==> src/rtl/light_sequencer_if.sv <==
// Signal bundle between the light sequencer and its surroundings
// (timebase, LFSR, player button, reaction timer). The master modport
// drives the inputs of the sequencer; the slave modport is the sequencer.
interface light_sequencer_if #(
  parameter int N_LEDS  = 10,
  parameter int DELAY_W = 14
);
  logic               tick;
  logic               trigger;
  logic [DELAY_W-1:0] delay_val;
  logic               react;
  logic               en_lfsr;
  logic [N_LEDS-1:0]  ledr;
  logic               busy;
  logic               lights_out;
  logic               jump_start;

  modport master (
    output tick, trigger, delay_val, react,
    input  en_lfsr, ledr, busy, lights_out, jump_start
  );

  modport slave (
    input  tick, trigger, delay_val, react,
    output en_lfsr, ledr, busy, lights_out, jump_start
  );
endinterface

==> src/rtl/light_sequencer.sv <==
// Start-light sequencer: fills an N_LEDS bar from the MSB down, one light
// every STEP_TICKS ticks, holds all lights for delay_val+1 ticks, then
// blanks them with a one-cycle lights_out pulse.
// Optional jump-start detection: define LIGHT_SEQUENCER_JUMP_DETECT_EN.
module light_sequencer #(
  parameter int N_LEDS     = 10,
  parameter int STEP_TICKS = 1,
  parameter int DELAY_W    = 14
) (
  input logic             clk,
  input logic             rst,
  light_sequencer_if.slave bus
);

  localparam int                SC_W    = $clog2(STEP_TICKS) + 1;
  localparam logic [SC_W-1:0]   SC_LAST = SC_W'(STEP_TICKS - 1);
  localparam logic [N_LEDS-1:0] LED_MSB = N_LEDS'(1) << (N_LEDS - 1);

  typedef enum logic [1:0] {
    S_IDLE  = 2'd0,
    S_FILL  = 2'd1,
    S_HOLD  = 2'd2,
    S_FAULT = 2'd3
  } state_t;

  state_t             r_state;
  state_t             w_state_nx;
  logic [SC_W-1:0]    r_sc;
  logic [DELAY_W-1:0] r_dc;
  logic [N_LEDS-1:0]  r_ledr;
  logic               r_lights_out;
  logic               r_jump_start;

  logic [N_LEDS-1:0]  w_ledr_shift;
  logic               w_tick_step;
  logic               w_fill_done;
  logic               w_hold_expire;
  logic               w_react_fault;
  logic               w_en_lfsr;
  logic               w_busy;

  // Next bar pattern: one more light from the top. With a single light the
  // bar is already full, so the first step completes the fill.
  assign w_ledr_shift  = (r_ledr >> 1) | LED_MSB;
  assign w_tick_step   = bus.tick && (r_sc == SC_LAST);
  assign w_fill_done   = w_tick_step && (&w_ledr_shift);
  assign w_hold_expire = bus.tick && (r_dc == '0);

`ifdef LIGHT_SEQUENCER_JUMP_DETECT_EN
  assign w_react_fault = bus.react && ((r_state == S_FILL) || (r_state == S_HOLD));
`else
  // Without jump detection the button is not used by this block.
  logic w_unused_react;
  assign w_unused_react = bus.react;
  assign w_react_fault  = 1'b0;
`endif

  // State register.
  always_ff @(posedge clk or posedge rst) begin
    // NOTE: clocked state uses non-blocking assignments so every flop
    // samples the pre-edge values regardless of statement order.
    if (rst) r_state <= S_IDLE;
    else     r_state <= w_state_nx;
  end

  // Next-state decode; a button press outranks any tick event.
  always_comb begin
    // NOTE: default assignment first so no path leaves w_state_nx
    // unassigned, which would infer a latch.
    w_state_nx = r_state;
    case (r_state)
      S_IDLE: if (bus.trigger) w_state_nx = S_FILL;
      S_FILL: begin
        if (w_react_fault)    w_state_nx = S_FAULT;
        else if (w_fill_done) w_state_nx = S_HOLD;
      end
      S_HOLD: begin
        if (w_react_fault)      w_state_nx = S_FAULT;
        else if (w_hold_expire) w_state_nx = S_IDLE;
      end
`ifdef LIGHT_SEQUENCER_JUMP_DETECT_EN
      S_FAULT: if (bus.trigger) w_state_nx = S_IDLE;
`endif
      default: w_state_nx = S_IDLE;
    endcase
  end

  // Output decode: LFSR runs only while idle; busy covers the sequence proper.
  always_comb begin
    w_en_lfsr = (r_state == S_IDLE);
    w_busy    = (r_state == S_FILL) || (r_state == S_HOLD);
  end

  // Registered datapath: light bar, step/delay counters and event pulses.
  always_ff @(posedge clk or posedge rst) begin
    if (rst) begin
      r_ledr       <= '0;
      r_sc         <= '0;
      r_dc         <= '0;
      r_lights_out <= 1'b0;
      r_jump_start <= 1'b0;
    end else begin
      r_lights_out <= 1'b0;
      r_jump_start <= 1'b0;
      case (r_state)
        S_IDLE: begin
          if (bus.trigger) begin
            r_ledr <= LED_MSB;
            r_sc   <= '0;
          end else begin
            r_ledr <= '0;
          end
        end
        S_FILL: begin
          if (w_react_fault) begin
            r_ledr       <= '0;
            r_jump_start <= 1'b1;
          end else if (bus.tick) begin
            if (w_tick_step) begin
              r_sc   <= '0;
              r_ledr <= w_ledr_shift;
              // The delay is captured once, on entry to HOLD.
              if (&w_ledr_shift) r_dc <= bus.delay_val;
            end else begin
              r_sc <= r_sc + 1'b1;
            end
          end
        end
        S_HOLD: begin
          if (w_react_fault) begin
            r_ledr       <= '0;
            r_jump_start <= 1'b1;
          end else if (bus.tick) begin
            if (r_dc == '0) begin
              r_ledr       <= '0;
              r_lights_out <= 1'b1;
            end else begin
              r_dc <= r_dc - 1'b1;
            end
          end
        end
`ifdef LIGHT_SEQUENCER_JUMP_DETECT_EN
        S_FAULT: begin
          // Bar was cleared on entry, so the first tick shows all lights.
          if (bus.trigger)   r_ledr <= '0;
          else if (bus.tick) r_ledr <= ~r_ledr;
        end
`endif
        default: r_ledr <= '0;
      endcase
    end
  end

  assign bus.en_lfsr    = w_en_lfsr;
  assign bus.busy       = w_busy;
  assign bus.ledr       = r_ledr;
  assign bus.lights_out = r_lights_out;
  assign bus.jump_start = r_jump_start;

endmodule

==> src/flat_wrapper.sv <==
// flat-port wrapper written by rule: the top's interface ports become plain ports
module light_sequencer_flat 
#(
  parameter int N_LEDS     = 10,
  parameter int STEP_TICKS = 1,
  parameter int DELAY_W    = 14
)
  (clk, rst, bus_tick, bus_trigger, bus_delay_val, bus_react, bus_en_lfsr, bus_ledr, bus_busy, bus_lights_out, bus_jump_start);
  light_sequencer_if #(.N_LEDS(N_LEDS), .DELAY_W(DELAY_W)) bus_i ();
  input logic clk;
  input logic rst;
  input wire logic [$bits(bus_i.tick)-1:0] bus_tick;
  input wire logic [$bits(bus_i.trigger)-1:0] bus_trigger;
  input wire logic [$bits(bus_i.delay_val)-1:0] bus_delay_val;
  input wire logic [$bits(bus_i.react)-1:0] bus_react;
  output wire logic [$bits(bus_i.en_lfsr)-1:0] bus_en_lfsr;
  output wire logic [$bits(bus_i.ledr)-1:0] bus_ledr;
  output wire logic [$bits(bus_i.busy)-1:0] bus_busy;
  output wire logic [$bits(bus_i.lights_out)-1:0] bus_lights_out;
  output wire logic [$bits(bus_i.jump_start)-1:0] bus_jump_start;
  assign bus_i.tick = bus_tick;
  assign bus_i.trigger = bus_trigger;
  assign bus_i.delay_val = bus_delay_val;
  assign bus_i.react = bus_react;
  assign bus_en_lfsr = bus_i.en_lfsr;
  assign bus_ledr = bus_i.ledr;
  assign bus_busy = bus_i.busy;
  assign bus_lights_out = bus_i.lights_out;
  assign bus_jump_start = bus_i.jump_start;
  light_sequencer #(.N_LEDS(N_LEDS), .STEP_TICKS(STEP_TICKS), .DELAY_W(DELAY_W)) u_core (.clk(clk), .rst(rst), .bus(bus_i));
endmodule
==> config.mk <==
export PLATFORM = asap7
export DESIGN_NAME = light_sequencer_flat
export DESIGN_NICKNAME = d
export VERILOG_FILES = /design/src/rtl/light_sequencer_if.sv /design/src/rtl/light_sequencer.sv /design/src/flat_wrapper.sv
export SDC_FILE = /design/constraint.sdc
export NUM_CORES = 1
export LEC_CHECK = 0
export ABC_AREA = 1
export BUFFER_PORTS_ARGS = -buffer_cell BUFx2_ASAP7_75t_R
export CORE_ASPECT_RATIO = 1.5
export CORE_MARGIN = 1
export CORE_UTILIZATION = 40
export CORNER = TC
export DETAILED_ROUTE_END_ITERATION = 8
export GPL_TIMING_DRIVEN = 0
export PLACE_DENSITY = 0.72
export SYNTH_ARGS = -nofsm -noshare
export SYNTH_HDL_FRONTEND = slang
export SYNTH_SLANG_ARGS = --single-unit
==> constraint.sdc <==
# times in ps, capacitances in fF
create_clock -name clk -period 240 [get_ports clk]
set_input_delay 12 -clock clk [delete_from_list [all_inputs] [get_ports clk]]
set_output_delay 12 -clock clk [all_outputs]
set_load 2 [all_outputs]
==> impl_metrics.tcl, run 1 <==
set metrics [dict create \
    status "complete, but fails checks" \
    violations "setup timing" \
    vias 2319 \
    hold_viol_final 0 \
    pwr-share-clk 0.118 \
    max_stage_delay_ps 77 \
    r2r-start "u_core.r_state[1]$_DFFE_PP0P_" \
    crit_buf_inv 5 \
    num_rows 39 \
    hpwl_um 411 \
    async_flop_share 1.00 \
    ys_warn_count 1 \
    synthCells 228 \
    post-route-util 0.585 \
    port_buffers 30 \
    pin_count 33 \
    fp.coreArea_um2 73.9 \
    holdPathStages 5 \
    cp_cell_sequence "INVx3, NOR2x2, INVx4, NAND2x2, BUFx6f, NAND2x2, NAND3x2, BUFx6f, BUFx12f, OAI21x1" \
    synth_seq_cells 28 \
    synthToLayoutAreaGrowth_pct 43.7 \
    stdcell_area_um2 43.2 \
    ys.flop_type "DFFASRHQNx1" \
    cp-start-kind "flip-flop" \
    firstDrtPassIters 3 \
    synth_top_area_cell "DFFASRHQNx1" \
    critPathCaptureType "flip-flop" \
    required_ps 277 \
    fillers 395 \
    cp_max_fo 5 \
    ant_nets 0 \
    dp.cells 363 \
    overflow 0 \
    reg2regPathDepth 10 \
    switching_power_uw 240 \
    comb_power_share 0.530 \
    drive_gt1_frac 0.442 \
    start_util 0.407 \
    avgSynthCellArea_um2 0.132 \
    clock-sinks 28 \
    p_int_uw 354 \
    hold_class "in2reg" \
    critPathArrivalTime_ps 297 \
    hold_path_end "u_core.r_dc[0]$_DFFE_PP0P_" \
    grt_pass1_wl_mm 1.04 \
    synth.cell_area_um2 30.1 \
    route.detailed.drc 0 \
    ir_drop_uv 3500 \
    synth.yosys.seq_area_share 0.353 \
    setup_ws_ps -19.9 \
    die-area_um2 115 \
    cts_tree "built" \
    final_cells 429 \
    r2r_end "u_core.bus.ledr[2]$_DFFE_PP0P_" \
    yosysMostFrequentCell "NAND2x1" \
    critPathKind "reg2reg" \
    slowest_stage "DFFASRHQNx1" \
    via_per_inst 5.41 \
    first_global_vias 2364 \
    setup_viol 26 \
    leakage_nw 36.6 \
    nets 371 \
    regArea_um2 10.6 \
    multi_input_area_um2 17.8 \
    hp-start "bus_delay_val[0]" \
    grt.total_usage 0.0704 \
    wl_um 624 \
    drv_cap 0 \
    clk_latency_ps 53 \
    fmax_mhz 3850 \
    p_sw_frac 0.404 \
    grt_setup_unrepaired "yes" \
    relSlewSlack 0.218 \
    ys_types 29 \
    die_w_um 9.08 \
    final_max_slew_viol_count 0 \
    htree_levels 1 \
    worst_slew_pin_slew_ps 250 \
    root_buffer "BUFx2" \
    wl_per_cell_um 1.45 \
    reg2reg_slack_ps -20 \
    p_per_area_mw_per_mm2 13700 \
    synthTopCellsByArea "DFFASRHQNx1 (35%), OAI21x1 (14%), NAND2x1 (11%), NOR2x1 (4.9%), AOI21x1 (4.3%)" \
    drt_iter0_drc 24 \
    clk_pin_slew_worst_paths_ps 49 \
    cts_buffers 3 \
    period_share 1.08 \
    dieHeight_um 12.6 \
    period_needed_ps 260 \
    path_delay_family "buffers and inverters" \
    netlist_top_cells_count "NAND2x1 (39), OAI21x1 (37), INVx1 (29)" \
    place_congestion 0.544 \
    grt_start_max_net_pins 29 \
    pwr-share-seq 0.352 \
    timing.hold.ws_ps 1.68 \
    cts_max_path_buffers 2 \
    antenna_cells 0 \
    placed_area_um2 35.9 \
    skew_ps 5.15 \
    synth_top_area_share 0.353 \
]
==> placed cells by master, fill, tap and decap left out, types with 4 or more instances in the layout <==
master	Yosys	layout
DFFASRHQNx1	28	28
BUFx6f	2	13
OA21x2	8	8
NAND2x1	39	30
XOR2x2	6	6
INVx1	29	27
NAND2x2	5	14
INVx2	3	4
AND2x2	8	8
NOR2x2	3	4
AOI21x1	11	11
NOR2x1	17	16
OAI21x1	37	37
BUFx3	1	31
TIEHIx1	1	28
AO21x1	8	8
BUFx2	3	53
==> cells by family after synthesis <==
family / share of synthesized area
AND/OR/NAND/NOR: 0.281
AO/OA/AOI/OAI: 0.242
buffers and inverters: 0.0892
flip-flops: 0.353
XOR/XNOR: 0.0320
other: 0.00291
==> area by class of cell <==
class                      count  area share
multi-input combinational    156       0.412
sequential                    28       0.246
timing repair buffer          90       0.184
tap                           78      0.0526
inverter                      35      0.0408
tie                           29      0.0294
buffer                         8      0.0246
clock buffer                   4     0.00911
timing repair inverter         1     0.00169
==> how the worst max path moves through the flow <==
stage	from	endpoint	slack [ps]	cells past startpoint
floorplan	u_core.r_state[0]$_DFFE_PP0P_	u_core.r_dc[7]$_DFFE_PP0P_	-22	9
global placement	u_core.r_dc[1]$_DFFE_PP0P_	u_core.bus.ledr[0]$_DFFE_PP0P_	-43	7
detailed placement	u_core.r_dc[0]$_DFFE_PP0P_	u_core.bus.ledr[0]$_DFFE_PP0P_	-45	7
CTS	u_core.r_dc[0]$_DFFE_PP0P_	u_core.r_dc[12]$_DFFE_PP0P_	-21	8
global route	u_core.r_dc[1]$_DFFE_PP0P_	u_core.r_dc[6]$_DFFE_PP0P_	-29	8
finish	u_core.r_state[1]$_DFFE_PP0P_	u_core.bus.ledr[2]$_DFFE_PP0P_	-20	10
==> power by group through the flow <==
stage                     Combinational, mW  Clock [mW]  Sequential [mW]
after floorplan                       0.205           0            0.218
after global placement                0.229           0            0.222
after detailed placement              0.231           0            0.223
after CTS                             0.305      0.0710            0.209
after global routing                  0.330      0.0760            0.212
final                                 0.314      0.0700            0.209
==> metal layers <==
metal | GRT usage | share of wire | up-vias | wire, µm
M2 | 0.140 | 0.32 | 1283 | 202
M3 | 0.168 | 0.59 | 90 | 366
M1 | - | - | 931 | -
M6 | 0 | 0 | 0 | 0
M4 | 0.0157 | 0.071 | 15 | 44
M5 | 0.0126 | 0.016 | 0 | 10
M7 | 0 | 0 | - | 0
==> what timing repair did <==
action / CTS / global route
hold buffers: 19 / 1
cloned: 3 / 0
endpoints found under the setup margin: 26 / 27
resized for setup: 28 / 4
endpoints found under the hold margin: 16 / 1
pin swaps: 16 / 14
setup buffers: 34 / 5
==> tightest hold or removal path, cell delays in order <==
cell	delay (ps)
BUFx2	15
BUFx2	18
NOR2x1	10
AO21x1	16
AOI21x1	9
==> stage by stage <==
step,setup TNS (ps),setup WS (ps),power [mW]
3_3_place_gp,-920,-43.1,0.451
6_report,-396,-19.9,0.593
4_1_cts,-374,-20.9,0.586
2_1_floorplan,-468,-22.3,0.423
5_1_grt,-620,-29.1,0.618
3_5_place_dp,-931,-44.8,0.454
==> flip-flops by register name, indices dropped and copies added, names as in the netlist <==
name / flops
u_core.bus.ledr: 10
u_core.bus.lights_out: 1
u_core.r_dc: 14
u_core.r_sc: 1
u_core.r_state: 2
Power figures use the tool's default switching activity.
==> run 2: changes to the inputs <==
CELL_PAD_IN_SITES_DETAIL_PLACEMENT = 0   (was default)
CELL_PAD_IN_SITES_GLOBAL_PLACEMENT = 1   (was default)
PLACE_DENSITY = 0.85   (was 0.72)
==> run 2 against run 1 <==
Against the previous run:
- the flow still finishes with violations (setup timing)
- count of clock-buffer cells in the layout decreased by 1
- non-clock buffer count decreased by 6
- combinational power about the same
- highest routed layer unchanged
- sequential share of layout area increased by 0.88 points
- via count decreased by 1.6%
- clock skew increased by 0.41 ps
- register-to-register slack got worse by 2 ps
- largest power group unchanged
- worst setup slack got worse by 2.3 ps
- global-route usage increased by 0.21 points
- die area unchanged
- clock power decreased by 21%
- flip-flop and latch count unchanged
==> impl_metrics.tcl, run 2 (synthesized netlist as in run 1, its figures left out) <==
set metrics [dict create \
    largest_reg_flops 14 \
    p_int_uw 345 \
    setup_viol 24 \
    clk_pin_slew_worst_paths_ps 49 \
    first_global_vias 2433 \
    pwr-share-seq 0.361 \
    hold_class "in2reg" \
    cp_cell_sequence "INVx3, NOR2x2, INVx4, NAND2x2, NAND2x2, INVx2, OAI21x1, NOR2x2, BUFx6f, AOI21x1" \
    max_stage_delay_ps 77 \
    pin_count 33 \
    worst_slew_pin_slew_ps 250 \
    p_sw_frac 0.409 \
    comb_power_share 0.544 \
    num_rows 39 \
    cp_max_fo 3 \
    relSlewSlack 0.218 \
    violations "setup timing" \
    vias 2283 \
    ant_nets 0 \
    wl_um 631 \
    port_buffers 30 \
    finalSetupTns_ps -411 \
    die_w_um 9.08 \
    reg2reg_slack_ps -22 \
    ir_drop_uv 3890 \
    wl_m3_um 378 \
    cts_max_path_buffers 2 \
    setup_ws_ps -22.2 \
    overflow 0 \
    period_needed_ps 262 \
    stdcell_area_um2 41.7 \
    drv_cap 0 \
    start_util 0.407 \
    required_ps 276 \
    hpwl_um 431 \
    synthToLayoutAreaGrowth_pct 38.7 \
    route.detailed.drc 0 \
    slowest_stage "DFFASRHQNx1" \
    final_max_slew_viol_count 0 \
    drt_iter0_drc 14 \
    antenna_cells 0 \
    wl_m2_um 201 \
    grt_setup_unrepaired "yes" \
    status "complete, but fails checks" \
    via_per_inst 5.41 \
    switching_power_uw 238 \
    drive_gt1_frac 0.413 \
    nets 365 \
    placed_area_um2 35.9 \
    dieHeight_um 12.6 \
    critPathKind "reg2reg" \
    grt.total_usage 0.0725 \
    period_share 1.09 \
    hold_viol_final 0 \
    root_buffer "BUFx2" \
    die-area_um2 115 \
    grt_start_max_net_pins 29 \
    skew_ps 5.56 \
    cts_buffers 3 \
    leakage_nw 33.9 \
    critPathCaptureType "flip-flop" \
    fmax_mhz 3810 \
    final_common_cell "BUFx2" \
    critPathArrivalTime_ps 298 \
    cts_tree "built" \
    pwr-share-clk 0.095 \
    mostFrequentLayoutCells "BUFx2 (52), OAI21x1 (37), NAND2x1 (35)" \
    clk_latency_ps 53 \
    m4RoutedLength_um 32 \
    fp.coreArea_um2 73.9 \
    grt_pass1_wl_mm 1.06 \
    wl_per_cell_um 1.50 \
    dp_slack_ps -47.2 \
    p_per_area_mw_per_mm2 14000 \
    place_congestion 0.549 \
    cp-start-kind "flip-flop" \
    clock-sinks 28 \
    firstDrtPassIters 2 \
    top_register "u_core.r_dc" \
    htree_levels 1 \
]
==> run 2: changes by cell type in the layout (fill, tap and decap cells not counted) <==
cell	previous run	this run
BUFx6f	13	12
NOR2x2	4	5
INVx1	27	28
NOR3x1	1	2
BUFx3	31	29
NAND2x2	14	9
BUFx8	1	0
NOR2x1	16	15
INVx4	2	1
BUFx2	53	52
NAND2x1	30	35
BUFx12f	2	0
NOR3x2	2	1
==> run 2: routing by layer <==
metal	GRT usage	share of wire	vias up
M4	0.0149	0.051	18
M6	0	0	0
M1	-	-	920
M5	0.0181	0.030	0
M7	0	0	-
M2	0.132	0.32	1272
M3	0.179	0.60	73
==> run 2: worst max-delay path: cells and delay by family (launching register included) <==
family                 cells  cell delay (ps)
buffers and inverters      4               66
AOI/OAI and AO/OA          2               26
DFF                        1               77
and+or+nand+nor            4               75
==> run 2: path summary, 6_finish.rpt <==
path / from / end / depth (start not counted)
setup / recovery: u_core.r_state[1]$_DFFE_PP0P_ / u_core.r_dc[9]$_DFFE_PP0P_ / 10
max in group asynchronous: rst / u_core.r_state[0]$_DFFE_PP0P_ / 2
hold / removal: bus_delay_val[0] / u_core.r_dc[0]$_DFFE_PP0P_ / 5
min in group asynchronous: rst / u_core.bus.ledr[3]$_DFFE_PP0P_ / 2
setup reg to reg: u_core.r_state[1]$_DFFE_PP0P_ / u_core.r_dc[9]$_DFFE_PP0P_ / 10
hold reg to reg: u_core.r_dc[13]$_DFFE_PP0P_ / u_core.r_dc[13]$_DFFE_PP0P_ / 1
==> run 2: power by group through the flow <==
stage / Clock (mW) / Sequential [mW] / Combinational (mW)
2_1_floorplan: 0 / 0.218 / 0.205
3_3_place_gp: 0 / 0.223 / 0.228
3_5_place_dp: 0 / 0.223 / 0.231
4_1_cts: 0.0556 / 0.211 / 0.304
5_1_grt: 0.0581 / 0.214 / 0.334
6_report: 0.0552 / 0.211 / 0.317
==> run 2: stage by stage <==
| step | std cells | hold WS [ps] | total power [mW] | util |
|---|---|---|---|---|
| 4_1_cts | 420 | 1.47 | 0.571 | 0.563 |
| 2_1_floorplan | 255 | 14.3 | 0.423 | - |
| 5_1_grt | 422 | 2.49 | 0.605 | 0.564 |
| 3_5_place_dp | 363 | 40.1 | 0.455 | 0.485 |
| 3_3_place_gp | 363 | 39.5 | 0.451 | 0.485 |
| 6_report | 422 | 2.27 | 0.583 | 0.564 |
==> run 2: timing repair <==
| action | in CTS | in global routing |
|---|---|---|
| hold buffers | 18 | 0 |
| resized for setup | 14 | 4 |
| endpoints found under the setup margin | 27 | 26 |
| cloned | 3 | 0 |
| setup buffers | 33 | 3 |
| pin swaps | 21 | 6 |
| hold endpoints to repair | 15 | 0 |
==> run 2: final cells by class <==
| type | instances | area, µm² |
|---|---|---|
| Tie cell | 29 | 1.27 |
| Multi-Input combinational cell | 156 | 17.5 |
| Timing Repair inverter | 1 | 0.0729 |
| Sequential cell | 28 | 10.6 |
| Clock buffer | 3 | 0.219 |
| Fill cell | 425 | 32.2 |
| Inverter | 35 | 1.72 |
| Tap cell | 78 | 2.27 |
| Buffer | 7 | 0.802 |
| Timing Repair Buffer | 85 | 7.29 |
==> run 3: changes to the inputs <==
CTS_BUF_LIST = BUFx8_ASAP7_75t_R   (was default)
==> run 3 against run 2 <==
Against the previous run:
- the run still ends with setup timing unresolved
- combinational power fell by 3%
- global-route usage grew 0.076 points
- final cell count decreased by 1.9%
- via count fell by 1.6%
- clock skew shrank 2.7 ps
- routed wire length decreased by 0.79%
- critical path depth shrank 2
- non-clock buffer count down 8
- largest cell class unchanged
- highest routed layer unchanged
==> impl_metrics.tcl, run 3 (synthesized netlist as in run 1, its figures left out) <==
set metrics [dict create \
    skew_ps 2.81 \
    critPathArrivalTime_ps 286 \
    place_congestion 0.549 \
    clk_pin_slew_worst_paths_ps 19 \
    root_buffer "BUFx8" \
    route.detailed.drc 0 \
    setup_ws_ps -16.8 \
    cp_cell_sequence "NAND2x2, NOR2x2, NAND2x2, OAI21x1, BUFx6f, NAND3x2, NAND2x1, OAI21x1" \
    grt_setup_unrepaired "yes" \
    num_rows 39 \
    use_m2 0.135 \
    hold_viol_final 0 \
    m3_usage 0.180 \
    ant_nets 0 \
    max_stage_delay_ps 73 \
    final_max_slew_viol_count 0 \
    dieHeight_um 12.6 \
    die_w_um 9.08 \
    vias 2246 \
    m4RoutedLength_um 34 \
    reg2regPathDepth 8 \
    hpwl_um 431 \
    htree_levels 1 \
    relSlewSlack 0.221 \
    largest_reg_flops 14 \
    grt_pass1_wl_mm 1.06 \
    period_needed_ps 257 \
    wl_m3_um 375 \
    required_ps 269 \
    setup_viol 25 \
    drt_iter0_drc 8 \
    drv_cap 0 \
    die-area_um2 115 \
    first_global_vias 2392 \
    wl_um 626 \
    clk_latency_ps 47 \
    wl_m2_um 196 \
    critPathCaptureType "flip-flop" \
    p_total_uw 606 \
    period_share 1.07 \
    clock-sinks 28 \
    port_buffers 30 \
    start_util 0.407 \
    mostFrequentLayoutCells "OAI21x1 (37), BUFx2 (37), BUFx3 (33)" \
    fp.coreArea_um2 73.9 \
    hold_class "in2reg" \
    worst_slew_pin_slew_ps 249 \
    via_per_inst 5.43 \
    cp-start-kind "flip-flop" \
    cp_max_fo 5 \
    nets 357 \
    fmax_mhz 3890 \
    drive_gt1_frac 0.420 \
    violations "setup timing" \
    p_per_area_mw_per_mm2 14400 \
    status "complete, but fails checks" \
    grt.total_usage 0.0733 \
    antenna_cells 0 \
    dp_slack_ps -47.2 \
    ir_drop_uv 4300 \
    top_register "u_core.r_dc" \
    holdPathStages 4 \
    slowest_stage "DFFASRHQNx1" \
    synthToLayoutAreaGrowth_pct 39.7 \
    cts_buffers 3 \
    cts_tree "built" \
    grt_start_max_net_pins 29 \
    finalSetupTns_ps -255 \
    cts_max_path_buffers 2 \
    overflow 0 \
    busiest_layer "M3" \
    crit_buf_inv 1 \
    path_delay_family "simple AND/OR/NAND/NOR gates" \
    worst-path-stages 8 \
    critPathKind "reg2reg" \
    m4_usage 0.0153 \
    pin_count 33 \
    timing.hold.ws_ps 0.0547 \
    wl_per_cell_um 1.51 \
    firstDrtPassIters 2 \
    leakage_nw 34.9 \
]
run 3: timing repair:
item / CTS / global route
endpoints found under the setup margin: 25 / 25
setup buffers: 39 / 1
cloned: 3 / 0
pin swaps: 20 / 2
endpoints found under the hold margin: 5 / 0
gates resized for setup: 21 / 2
hold buffers: 5 / 0
run 3: through the flow:
stage / std cells / util / cell area [µm²]
finish: 414 / 0.568 / 42.0
global route: 414 / 0.568 / 42.0
CTS: 413 / 0.566 / 41.9
detailed placement: 363 / 0.485 / 35.9
global placement: 363 / 0.485 / 35.9
floorplan: 255 / - / 31.4
run 3: worst min-delay path, delay by kind of cell:
family                 cells  cell delay [ps]
AND/OR/NAND/NOR            1               10
AO/OA/AOI/OAI              2               25
buffers and inverters      1               16
run 3: final timing paths:
check / end / start / slack [ps]
max: u_core.bus.ledr[8]$_DFFE_PP0P_ / u_core.r_dc[1]$_DFFE_PP0P_ / -17
min in group asynchronous: u_core.bus.ledr[3]$_DFFE_PP0P_ / rst / 26
max reg2reg: u_core.bus.ledr[8]$_DFFE_PP0P_ / u_core.r_dc[1]$_DFFE_PP0P_ / -17
max in group asynchronous: u_core.bus.lights_out$_DFF_PP0_ / rst / 174
min reg2reg: u_core.r_dc[13]$_DFFE_PP0P_ / u_core.r_dc[13]$_DFFE_PP0P_ / 57
min: u_core.r_dc[0]$_DFFE_PP0P_ / bus_delay_val[0] / 0.05
run 3: area by class of cell:
type / count / area, µm²
Fill cell: 404 / 31.9
Multi-Input combinational cell: 156 / 17.8
Sequential cell: 28 / 10.6
Timing Repair Buffer: 76 / 6.62
Tap cell: 78 / 2.27
Inverter: 35 / 1.78
Tie cell: 29 / 1.27
Buffer: 8 / 1.05
Clock buffer: 3 / 0.525
Timing Repair inverter: 1 / 0.0583
run 3: layer usage:
metal | up-vias | share of wire
M2 | 1245 | 0.31
M3 | 80 | 0.60
M7 | - | 0
M4 | 19 | 0.054
M1 | 902 | -
M6 | 0 | 0
M5 | 0 | 0.030
run 3: report_power, final:
| part | total [mW] | internal, mW | switching [mW] |
|---|---|---|---|
| Combinational | 0.309 | 0.150 | 0.159 |
| Sequential | 0.212 | 0.175 | 0.0369 |
| Clock | 0.0855 | 0.0430 | 0.0424 |
